$ cat src/rtl/sev_segment_scanner.sv
// Three-digit time-multiplexed 7-segment scanner.
// Latches one glyph snapshot per frame, then scans tens, ones and tenths in turn.
// Each digit slot opens with a dark guard interval.
module sev_segment_scanner #(
  parameter int DIGIT_DIV      = 50000,
  parameter int GUARD_CYCLES   = 4,
  parameter bit SEG_ACTIVE_LOW = 1'b1,
  parameter bit AN_ACTIVE_LOW  = 1'b1
) (
  input  logic       clk,
  input  logic       rst,
  input  logic       enable,
  input  logic       blank_leading,
  input  logic [6:0] sev_segment_in [2:0],
  output logic [6:0] seg_out,
  output logic       dp_out,
  output logic [2:0] an_out,
  output logic       frame_tick
);

  localparam int unsigned     CntW   = (DIGIT_DIV > 1) ? $clog2(DIGIT_DIV) : 1;
  localparam logic [CntW-1:0] CntMax = CntW'(DIGIT_DIV - 1);
  localparam logic [6:0]      SegOff = SEG_ACTIVE_LOW ? 7'h7F : 7'h00;
  localparam logic            DpOff  = SEG_ACTIVE_LOW;
  localparam logic [2:0]      AnOff  = AN_ACTIVE_LOW ? 3'b111 : 3'b000;
  localparam logic [6:0]      GlyphZero = 7'h3F;

  typedef enum logic [1:0] {StIdle, StGuard, StOn} state_e;

  state_e          state_q;
  logic [1:0]      slot_q, slot_d;
  logic [CntW-1:0] cnt_q, cnt_d;
  logic [6:0]      shadow_q [2:0];
  logic [6:0]      glyph_d  [2:0];
  logic            blank_q, blank_d;
  logic            load;
  logic            guard_d;
  logic [6:0]      seg_lit;
  logic [2:0]      an_lit;
  logic            dp_lit;
  logic            tick_d;

  // Next slot position; the frame restarts at slot 2 from idle or after slot 0 ends.
  always_comb begin
    slot_d = slot_q;
    cnt_d  = cnt_q;
    load   = 1'b0;
    if (state_q == StIdle) begin
      slot_d = 2'd2;
      cnt_d  = '0;
      load   = 1'b1;
    end else if (cnt_q == CntMax) begin
      cnt_d  = '0;
      slot_d = (slot_q == 2'd0) ? 2'd2 : slot_q - 2'd1;
      load   = (slot_q == 2'd0);
    end else begin
      cnt_d = cnt_q + CntW'(1);
    end
  end

  // Active-high view of what the next output cycle should show.
  always_comb begin
    for (int i = 0; i < 3; i++) begin
      glyph_d[i] = load ? sev_segment_in[i] : shadow_q[i];
    end
    blank_d = load ? blank_leading : blank_q;
    guard_d = int'(cnt_d) < GUARD_CYCLES;
    seg_lit = '0;
    unique case (slot_d)
      2'd2:    seg_lit = (blank_d && glyph_d[2] == GlyphZero) ? 7'h00 : glyph_d[2];
      2'd1:    seg_lit = glyph_d[1];
      default: seg_lit = glyph_d[0];
    endcase
    an_lit = guard_d ? 3'b000 : (3'b001 << slot_d);
    dp_lit = !guard_d && (slot_d == 2'd1);
    tick_d = (slot_d == 2'd0) && (cnt_d == CntMax);
  end

  // Scan FSM with registered outputs; disable forces idle and a dark display.
  always_ff @(posedge clk or posedge rst) begin
    if (rst) begin
      state_q    <= StIdle;
      slot_q     <= 2'd2;
      cnt_q      <= '0;
      shadow_q   <= '{default: '0};
      blank_q    <= 1'b0;
      seg_out    <= SegOff;
      dp_out     <= DpOff;
      an_out     <= AnOff;
      frame_tick <= 1'b0;
    end else if (!enable) begin
      state_q    <= StIdle;
      slot_q     <= 2'd2;
      cnt_q      <= '0;
      seg_out    <= SegOff;
      dp_out     <= DpOff;
      an_out     <= AnOff;
      frame_tick <= 1'b0;
    end else begin
      state_q    <= guard_d ? StGuard : StOn;
      slot_q     <= slot_d;
      cnt_q      <= cnt_d;
      if (load) begin
        shadow_q <= sev_segment_in;
        blank_q  <= blank_leading;
      end
      seg_out    <= guard_d ? SegOff : (SegOff ^ seg_lit);
      dp_out     <= DpOff ^ dp_lit;
      an_out     <= AnOff ^ an_lit;
      frame_tick <= tick_d;
    end
  end

endmodule

$ cat config.mk
export PLATFORM = ihp-sg13g2
export DESIGN_NAME = sev_segment_scanner
export DESIGN_NICKNAME = d
export VERILOG_FILES = /design/src/rtl/sev_segment_scanner.sv
export SDC_FILE = /design/constraint.sdc
export NUM_CORES = 1
export LEC_CHECK = 0
export BUFFER_PORTS_ARGS = -buffer_cell sg13g2_buf_2
export CAP_MARGIN = 20
export CORE_ASPECT_RATIO = 0.75
export CORE_MARGIN = 20
export CORE_UTILIZATION = 50
export DETAILED_ROUTE_END_ITERATION = 8
export GPL_ROUTABILITY_DRIVEN = 0
export PLACE_DENSITY = 0.71
export SLEW_MARGIN = 0
export SYNTH_ARGS = -nofsm -noshare
export SYNTH_HDL_FRONTEND = slang
export SYNTH_SLANG_ARGS = --single-unit
$ cat constraint.sdc
create_clock -name clk -period 3.03 [get_ports clk]
set_clock_uncertainty 0.1 [all_clocks]
set_input_delay 0.303 -clock clk [delete_from_list [all_inputs] [get_ports clk]]
set_output_delay 0.303 -clock clk [all_outputs]
set_load 0.01 [all_outputs]
==> results of run 1 <==
[metrics by stage]
step	area [µm²]	setup WS (ns)	hold slack, ns	cells
after floorplan	5760	1.49	0.198	358
after global placement	6150	1.12	0.216	406
after detailed placement	6150	0.997	0.223	406
after CTS	6290	0.992	0.132	418
after global routing	6290	0.768	0.119	418
final	6290	0.995	0.151	418
[power by group through the flow]
stage	registers [W]	clock network, W	logic, W
2_1_floorplan	0.00102	0	0.0000693
3_3_place_gp	0.00103	0	0.0000991
3_5_place_dp	0.00103	0	0.000100
4_1_cts	0.00102	0.000269	0.000101
5_1_grt	0.00102	0.000296	0.000111
6_report	0.00102	0.000259	0.000102
[synthesized netlist by cell type]
cell type and instances:
a221oi_1 10, a22oi_1 6, nor2_1 24, xnor2_1 7, buf_2 4, nand2b_1 2, buf_4 3, nand2_2 1
inv_1 18, nor3_1 14, dfrbpq_1 53, mux2_1 22, o21ai_1 14, a21oi_1 15, nand4_1 41, nor4_2 3
nor2b_2 1, or2_1 2, xor2_1 8, nor2b_1 3, and3_1 9, or3_1 2, nor4_1 17, and4_1 4
nand2_1 15, a21o_1 1, and2_1 24, buf_1 24, nand3_1 11
[sequential cells by signal, indices dropped and copies added, names as in the netlist]
register and flops:
shadow_q 21, seg_out 7, state_q 2, frame_tick 1
cnt_q 16, an_out 2, blank_q 1, slot_q 2
dp_out 1
[routing by layer]
metal	wire, µm	up-vias	global-route usage [%]
Metal1	-	1466	-
Metal2	4830	1338	15.1
Metal3	6110	74	14.2
Metal4	403	2	0.146
Metal5	32	-	0
[worst max-delay path by stage]
stage | start | endpoint | slack (ns)
2_1_floorplan | rst | an_out[0] | 1.49
3_3_place_gp | cnt_q[0] | shadow_q[4] | 1.12
3_5_place_dp | cnt_q[0] | shadow_q[4] | 1.0
4_1_cts | cnt_q[0] | shadow_q[4] | 0.99
5_1_grt | cnt_q[0] | shadow_q[12] | 0.77
6_report | cnt_q[0] | shadow_q[4] | 0.99
[cells in the final DEF, fill, tap and decap left out, drive strengths merged, types with 4 or more instances in the layout]
cell and instances:
o21ai 14, inv 21, nand3 11, a221oi 10, nor3 14, buf 88, and3 9, and2 24
a21oi 15, and4 4, nand2 16, nand4 41, mux2 22, nor2b 4, xnor2 7, a22oi 6
nor4 20, nor2 24, xor2 8, dfrbpq 53
[critical path, stage by stage (launching register included)]
cell and delay [ns]:
dfrbpq_1 0.27, nand4_1 0.35, nor2b_2 0.12, nand4_1 0.34
nand2_1 0.12, nand2_2 0.19, buf_1 0.23, mux2_1 0.19
[cell type report]
cell class | instances | area [µm²] | share of cell area [%]
Multi-Input combinational cell | 256 | 2810 | 44.7
Sequential cell | 53 | 2600 | 41.3
Inverter | 18 | 98.0 | 1.56
Clock buffer | 9 | 131 | 2.08
Timing Repair Buffer | 79 | 639 | 10.1
Clock inverter | 3 | 16.3 | 0.260
[kinds of logic after synthesis]
logic type             share of synthesized area (%)
AND/OR/NAND/NOR                                 29.7
flip-flops                                      45.1
buffers and inverters                           6.11
AO/OA/AOI/OAI                                   8.44
multiplexers                                    6.93
XOR/XNOR                                        3.78
==> impl_metrics.toml, run 1 <==
[synthesis]
syn-cell-area_um2 = 5760
seq_area_frac_synth_pct = 45.1
syn-num-nets = 383
synth_top_cell_by_area = "dfrbpq_1"
synth_area_per_cell_um2 = 16.1
synthCells = 358
synth_area_leaders = "dfrbpq_1 45%, nand4_1 7.7%, mux2_1 6.9%"
ys_ff_latch = 53
ys_warn_count = 1
yosysTopAreaCellShare_pct = 45.1
synth_cell_types = 29

[hold_path]
hold_start = "sev_segment_in[8]"
min_delay_path_depth = 2
hold_path_class = "primary input to flip-flop"
min_to = "shadow_q[8]"

[clocking]
cts_tree = "done"
clk_pin_slew_ns = 0.05
htreeDepth = 3
max-clock-path-buffers = 2
ctsHoldBuffers = 0
cts_resized = 0
clkLatencyLatePin_ns = 0.25
clock_sinks = 53
cts_buffers = 9
cts_setup_buffers = 0
root_buffer = "buf_4"

[power]
p_int_w = 0.00116
ir_drop_mv = 2.97
power.switching_w = 0.000223
power_switching_share_pct = 16.2
comb_power_share_pct = 7.4
seq_power_share_pct = 73.8
p_leak_nw = 301
finalPower_w = 0.00138
power_frac_clock_pct = 18.8
powerDensity_nw_per_um2 = 219

[critical_path]
reg2reg_from = "cnt_q[0]"
r2r_slack_ns = 0.99
cp.arrival_ns = 2.06
worst_r2r_path_depth = 7
critPathLaunchType = "flip-flop"
critPathKind = "flip-flop to flip-flop"
cp-end-kind = "flip-flop"
r2r-end = "shadow_q[4]"
required_ns = 3.05
cp_max_fo = 8

[routing]
drc = 0
antenna_left = 0
dr_total_vias = 2880
routed_wl_mm = 11.4
drt_iter0_drc = 172
firstDrtPassIters = 5
via_per_inst = 6.89
routedWlPerCell_um = 27.2

[run]
drv_cap = 0

[floorplan]
die-area_um2 = 21800
pin_count = 37
dieWidth_um = 164
core_area_um2 = 10700
rows = 23
start_util_pct = 53.7
die_y_um = 133
taps = 0

[global_routing]
first_global_vias = 3067
antenna_found_initial = 0
grt_pass1_wl_mm = 18.5
grt_use_total_pct = 7.34
grt_max_degree = 9
overflow = 0

[layout]
nets = 442
syn_to_final_growth_pct = 9.23
drive_gt1_share_pct = 12.0
fillerInstances = 597
diodes = 0
final_util_pct = 58.7

[timing]
setup_tns_ns = 0
tightest_slew_ns = 0.353
maxSlewHeadroom_pct = 85.9
timing.final.hold_violations = 0
drv_slew = 0
rsz0062_at_grt = "false"
period_share_pct = 67.2
drv_fanout = 0
min_period_ns = 2.04
setup_viol = 0
max_freq_ghz = 0.491

[placement]
dpl.hpwl_mm = 8.82
port_buffers = 36

[run_status]
outcome = "finished clean"
No activity file was read; power rests on OpenSTA's default activity.
==> run 2, diff against run 1 <==
Clock period 3.03 ns to 1.96 ns, I/O delays scaled along.
==> run 2 against run 1 <==
Compared with the run above: combinational power rose by 55%; critical path depth rose by 1; sequential cell count did not move; critical endpoint is now seg_out[1]; sequential power rose by 54%; power rose by 54%; largest cell class unchanged.
==> impl_metrics.toml, run 2 (same netlist as run 1, synthesis figures left out) <==
[clocking]
clkLatencyLatePin_ns = 0.24
root_buffer = "buf_4"
cts_buffers = 9
htreeDepth = 3
cts_tree = "done"
clock_sinks = 53
max-clock-path-buffers = 2
cts_setup_buffers = 0
ctsHoldBuffers = 0
cts_resized = 0
clk_pin_slew_ns = 0.05

[floorplan]
taps = 0
core_area_um2 = 10700
die_y_um = 133
start_util_pct = 53.7
die-area_um2 = 21800
rows = 23
pin_count = 37
dieWidth_um = 164

[global_routing]
grt_max_degree = 9
overflow = 0
antenna_found_initial = 0
grt_use_total_pct = 7.37
grt_pass1_wl_mm = 18.2
first_global_vias = 3016

[routing]
dr_total_vias = 2936
routedWlPerCell_um = 27.4
drc = 0
routed_wl_mm = 11.7
via_per_inst = 6.91
drt-metal2-wl_mm = 4.66
drt_iter0_drc = 130
wl_metal4_um = 651
metal3_length_mm = 6.26
firstDrtPassIters = 4
highest_layer = "Metal5"
antenna_left = 0

[layout]
syn_to_final_growth_pct = 10.2
mostFrequentLayoutCell = "dfrbpq_1"
drive_gt1_share_pct = 12.7
layout_common_cells = "53 x dfrbpq_1, 46 x buf_1, 41 x nand4_1"
reg_top3 = "shadow_q: 21 flops, cnt_q: 16 flops, seg_out: 7 flops"
nets = 449
diodes = 0
largest_register_ffs = 21
top_register = "shadow_q"

[critical_path]
critPathKind = "flip-flop to flip-flop"
worst_r2r_path_depth = 8
slowest_delay_ns = 0.25
cp_max_fo = 8
cpMaxStageDelayCell = "nor4_2"
cp_common_cell = "buf_1"
path_cells = "nor4_2, nor2b_2, buf_1, buf_1, a22oi_1, nor4_1, o21ai_1, and2_1"
critPathLaunchType = "flip-flop"
cp-end-kind = "flip-flop"
cp.arrival_ns = 1.83
required_ns = 1.98

[placement]
port_buffers = 36
dpl.hpwl_mm = 9.17

[hold_path]
hold_path_class = "primary input to flip-flop"
min_delay_path_depth = 2

[run_status]
outcome = "finished clean"

[power]
finalPower_w = 0.00213
powerDensity_nw_per_um2 = 335
p_leak_nw = 295
ir_drop_mv = 4.14

[timing]
maxSlewHeadroom_pct = 86.4
setup_tns_ns = 0
rsz0062_at_grt = "false"
setup_viol = 0
max_freq_ghz = 0.552
timing.final.hold_violations = 0
drv_fanout = 0
tightest_slew_ns = 0.340
drv_slew = 0
min_period_ns = 1.81
period_share_pct = 92.4

[run]
drv_cap = 0
## run 2: cell types whose count changed in the layout (fill, tap and decap cells not counted), sizes merged
cell  delta
buf      +7
## run 2: worst max-delay path, delay by kind of cell, from the launching register on
family / cells / cell delay (ns)
flops: 1 / 0.23
simple gates: 4 / 0.75
buf+inv: 2 / 0.38
compound gates: 2 / 0.22
## run 2: final timing paths
| path | from | end | slack (ns) |
|---|---|---|---|
| min in group asynchronous | rst | cnt_q[5] | 0.24 |
| worst max register to register | cnt_q[12] | seg_out[1] | 0.15 |
| worst max-delay path | cnt_q[12] | seg_out[1] | 0.15 |
| worst min-delay path | sev_segment_in[9] | shadow_q[9] | 0.04 |
| max in group asynchronous | rst | shadow_q[12] | 1.07 |
| worst min register to register | shadow_q[20] | shadow_q[20] | 0.23 |
## run 2: layout make-up
cell class	instances	area (µm²)
Clock buffer	9	131
Clock inverter	3	16.3
Fill cell	610	4370
Inverter	18	98.0
Multi-Input combinational cell	256	2810
Sequential cell	53	2600
Timing Repair Buffer	86	697
## run 2: stage by stage
| stage | std cells | area, µm² | utilization [%] | setup slack (ns) | hold WS (ns) |
|---|---|---|---|---|---|
| 2_1_floorplan | 358 | 5760 | - | 0.471 | 0.192 |
| 3_3_place_gp | 413 | 6200 | 57.8 | 0.242 | 0.214 |
| 3_5_place_dp | 413 | 6200 | 57.8 | 0.195 | 0.211 |
| 4_1_cts | 425 | 6350 | 59.2 | 0.170 | 0.0279 |
| 5_1_grt | 425 | 6350 | 59.2 | 0.0381 | 0.0133 |
| 6_report | 425 | 6350 | 59.2 | 0.149 | 0.0441 |
## run 2: per-layer routing
layer | GRT usage (%) | up-vias
Metal2 | 14.8 | 1328
Metal1 | - | 1480
Metal5 | 0 | -
Metal4 | 0.375 | 6
Metal3 | 14.3 | 122
## run 2: power breakdown
group	switching [W]	total [W]	internal, W
sequential	0.0000402	0.00157	0.00153
combinational	0.0000770	0.000158	0.0000805
clock	0.000224	0.000398	0.000174
==> run 3, diff against run 2 <==
Settings changed: ABC_AREA set to 1, PLACE_DENSITY 0.71 to 0.72.
==> run 3 against run 2 <==
Compared with the run above: sequential power about the same; wire length fell by 28%; synthesized area down 17%; clock-buffer cell count did not move; register-to-register slack got worse by 0.05 ns; global-route usage is 1.3 points lower; core utilization up 3.1 points; first-iteration DRC count shrank 39%; fmax shrank 2.5%; sequential cell count stayed put; worst hold slack improved by 0.0019 ns.
==> impl_metrics.toml, run 3 <==
[run_status]
outcome = "finished clean"

[critical_path]
critPathKind = "flip-flop to flip-flop"
cp.arrival_ns = 1.87
cp-end-kind = "flip-flop"
critPathLaunchType = "flip-flop"
cpMaxStageDelayCell = "dfrbpq_2"
cp_common_cell = "nand3_1"
reg2reg_from = "cnt_q[1]"
r2r-end = "seg_out[6]"
cp_top_family = "simple AND/OR/NAND/NOR gates"
cp_max_fo = 3
slowest_delay_ns = 0.20
worst_r2r_path_depth = 15
required_ns = 1.97
path_cells = "nand2_2, nor3_2, nand4_1, nor3_2, nand3_1, buf_4, buf_1, xnor2_1, nor2_1, nand2_1, nand2_1, nand3_1, buf_2, nand4_1, nand3_1"
r2r_slack_ns = 0.10
path_buf_inv = 3

[clocking]
cts_tree = "done"
max-clock-path-buffers = 2
clkLatencyLatePin_ns = 0.23
clk_pin_slew_ns = 0.05
root_buffer = "buf_4"
clock_sinks = 53
htreeDepth = 3
cts_buffers = 9

[placement]
dpl.hpwl_mm = 6.45
preCtsSetupSlack_ns = 0.0264
port_buffers = 36
postPlaceCellArea_um2 = 5290
dp.cells = 340

[power]
powerDensity_nw_per_um2 = 380
p_int_w = 0.00180
ir_drop_mv = 5.24
power_switching_share_pct = 15.4
p_leak_nw = 242
power_frac_clock_pct = 18.6
comb_power_share_pct = 8.0
seq_power_share_pct = 73.4
power.switching_w = 0.000326

[global_routing]
first_global_vias = 2185
overflow = 0
antenna_found_initial = 0
grt_use_total_pct = 6.09
grt_max_degree = 9
grt_pass1_wl_mm = 13.0

[layout]
syn_to_final_growth_pct = 16.4
nets = 385
design_area_um2 = 5580
top_register = "shadow_q"
stdcell_count = 361
mostFrequentLayoutCell = "dfrbpq_1"
layout_common_cells = "50 x dfrbpq_1, 42 x buf_2, 37 x inv_1"
diodes = 0
drive_gt1_share_pct = 21.9
reg_top3 = "shadow_q: 21 flops, cnt_q: 16 flops, seg_out: 7 flops"
fillerInstances = 449
largest_register_ffs = 21

[synthesis]
synth-xor-area-share_pct = 2.12
syn-num-nets = 308
synth_compound_area_share_pct = 6.24
yosys-top-cells-count = "53 x dfrbpq_1, 35 x nor2_1, 34 x inv_1, 29 x nand2_1, 26 x mux2_1"
synthCells = 283
syn-cell-area_um2 = 4800
synth_top_cell_by_area = "dfrbpq_1"
yosysTopAreaCellShare_pct = 54.1
synth_area_per_cell_um2 = 16.9
synth_most_common_cell = "dfrbpq_1"
synth_area_leaders = "dfrbpq_1 54%, mux2_1 9.8%, nor2_1 5.3%"
yosys.area_share.simple_pct = 22.3
ys_warn_count = 1
synthFlopType = "dfrbpq_1"
synth_comb_area_leader = "simple AND/OR/NAND/NOR gates"
synth_cell_types = 26
muxShareOfSynthArea_pct = 9.84
ys_ff_latch = 53
seq_area_frac_synth_pct = 54.1

[timing]
setup_viol = 0
timing.final.hold_violations = 0
tightest_slew_ns = 0.224
fin_ws_ns = 0.102
drv_slew = 0
maxSlewHeadroom_pct = 91.1
rsz0062_at_grt = "true"
period_share_pct = 94.8
drv_fanout = 0
min_period_ns = 1.86
max_freq_ghz = 0.538
whs_ns = 0.0460

[hold_path]
hold_start = "sev_segment_in[20]"
min_to = "shadow_q[20]"
hold_path_class = "primary input to flip-flop"
min_delay_path_depth = 3

[floorplan]
die_y_um = 125
dieWidth_um = 153
start_util_pct = 53.6
taps = 0
rows = 21
pin_count = 37
die-area_um2 = 19100
core_area_um2 = 8950

[routing]
drc = 0
firstDrtPassIters = 4
dr_total_vias = 2086
routed_wl_mm = 8.42
drt_iter0_drc = 79
routedWlPerCell_um = 23.3
antenna_left = 0
via_per_inst = 5.78

[run]
drv_cap = 0
## run 3: kinds of logic (layout without fill, tap and decap cells)
family	after synthesis	in the layout
simple gates	122	122
flops	53	53
buf+inv	44	122
compound gates	31	31
mux	26	26
xor+xnor	7	7
## run 3: area by class of cell
type                       instances  area [µm²]  area share [%]
timing repair buffer              75         651            11.7
inverter                          35         192            3.45
multi-input combinational        186        1990            35.6
clock inverter                     3        16.3           0.293
sequential                        53        2600            46.6
clock buffer                       9         131            2.34
## run 3: power by group through the flow
| stage | clock (W) | sequential, W | combinational (W) |
|---|---|---|---|
| finish | 0.000394 | 0.00156 | 0.000170 |
| global route | 0.000448 | 0.00156 | 0.000186 |
| CTS | 0.000408 | 0.00156 | 0.000167 |
| detailed placement | 0 | 0.00158 | 0.000166 |
| global placement | 0 | 0.00158 | 0.000163 |
| floorplan | 0 | 0.00157 | 0.000111 |
## run 3: stage by stage
step	total power, W	setup TNS [ns]	util [%]
2_1_floorplan	0.00168	0	-
3_3_place_gp	0.00174	0	59.1
3_5_place_dp	0.00174	0	59.1
4_1_cts	0.00213	0	60.7
5_1_grt	0.00219	-0.723	62.3
6_report	0.00212	0	62.3
## run 3: how the worst max path moves through the flow
stage | slack (ns) | start | to | cells after the start
floorplan | 0.14 | cnt_q[1] | seg_out[6] | 15
global placement | 0.11 | cnt_q[1] | seg_out[0] | 13
detailed placement | 0.03 | cnt_q[0] | seg_out[1] | 12
CTS | 0.002 | cnt_q[1] | seg_out[1] | 12
global route | -0.09 | cnt_q[1] | seg_out[6] | 15
finish | 0.10 | cnt_q[1] | seg_out[6] | 15
## run 3: worst min-delay path, delay by kind of cell
kind	cells	cell delay (ns)
buffers and inverters	1	0.06
AND/OR/NAND/NOR	1	0.06
AO/OA/AOI/OAI	1	0.03
## run 3: what timing repair did
item,CTS,global route
resized for setup,0,19
setup buffers,0,9
setup endpoints to repair,0,18
hold buffers,0,0
## run 3: layer usage
| layer | vias up | global-route usage (%) | wire length [µm] |
|---|---|---|---|
| Metal5 | - | 0 | 29 |
| Metal4 | 2 | 0 | 252 |
| Metal3 | 41 | 10.8 | 3930 |
| Metal2 | 912 | 13.9 | 4210 |
| Metal1 | 1131 | - | - |
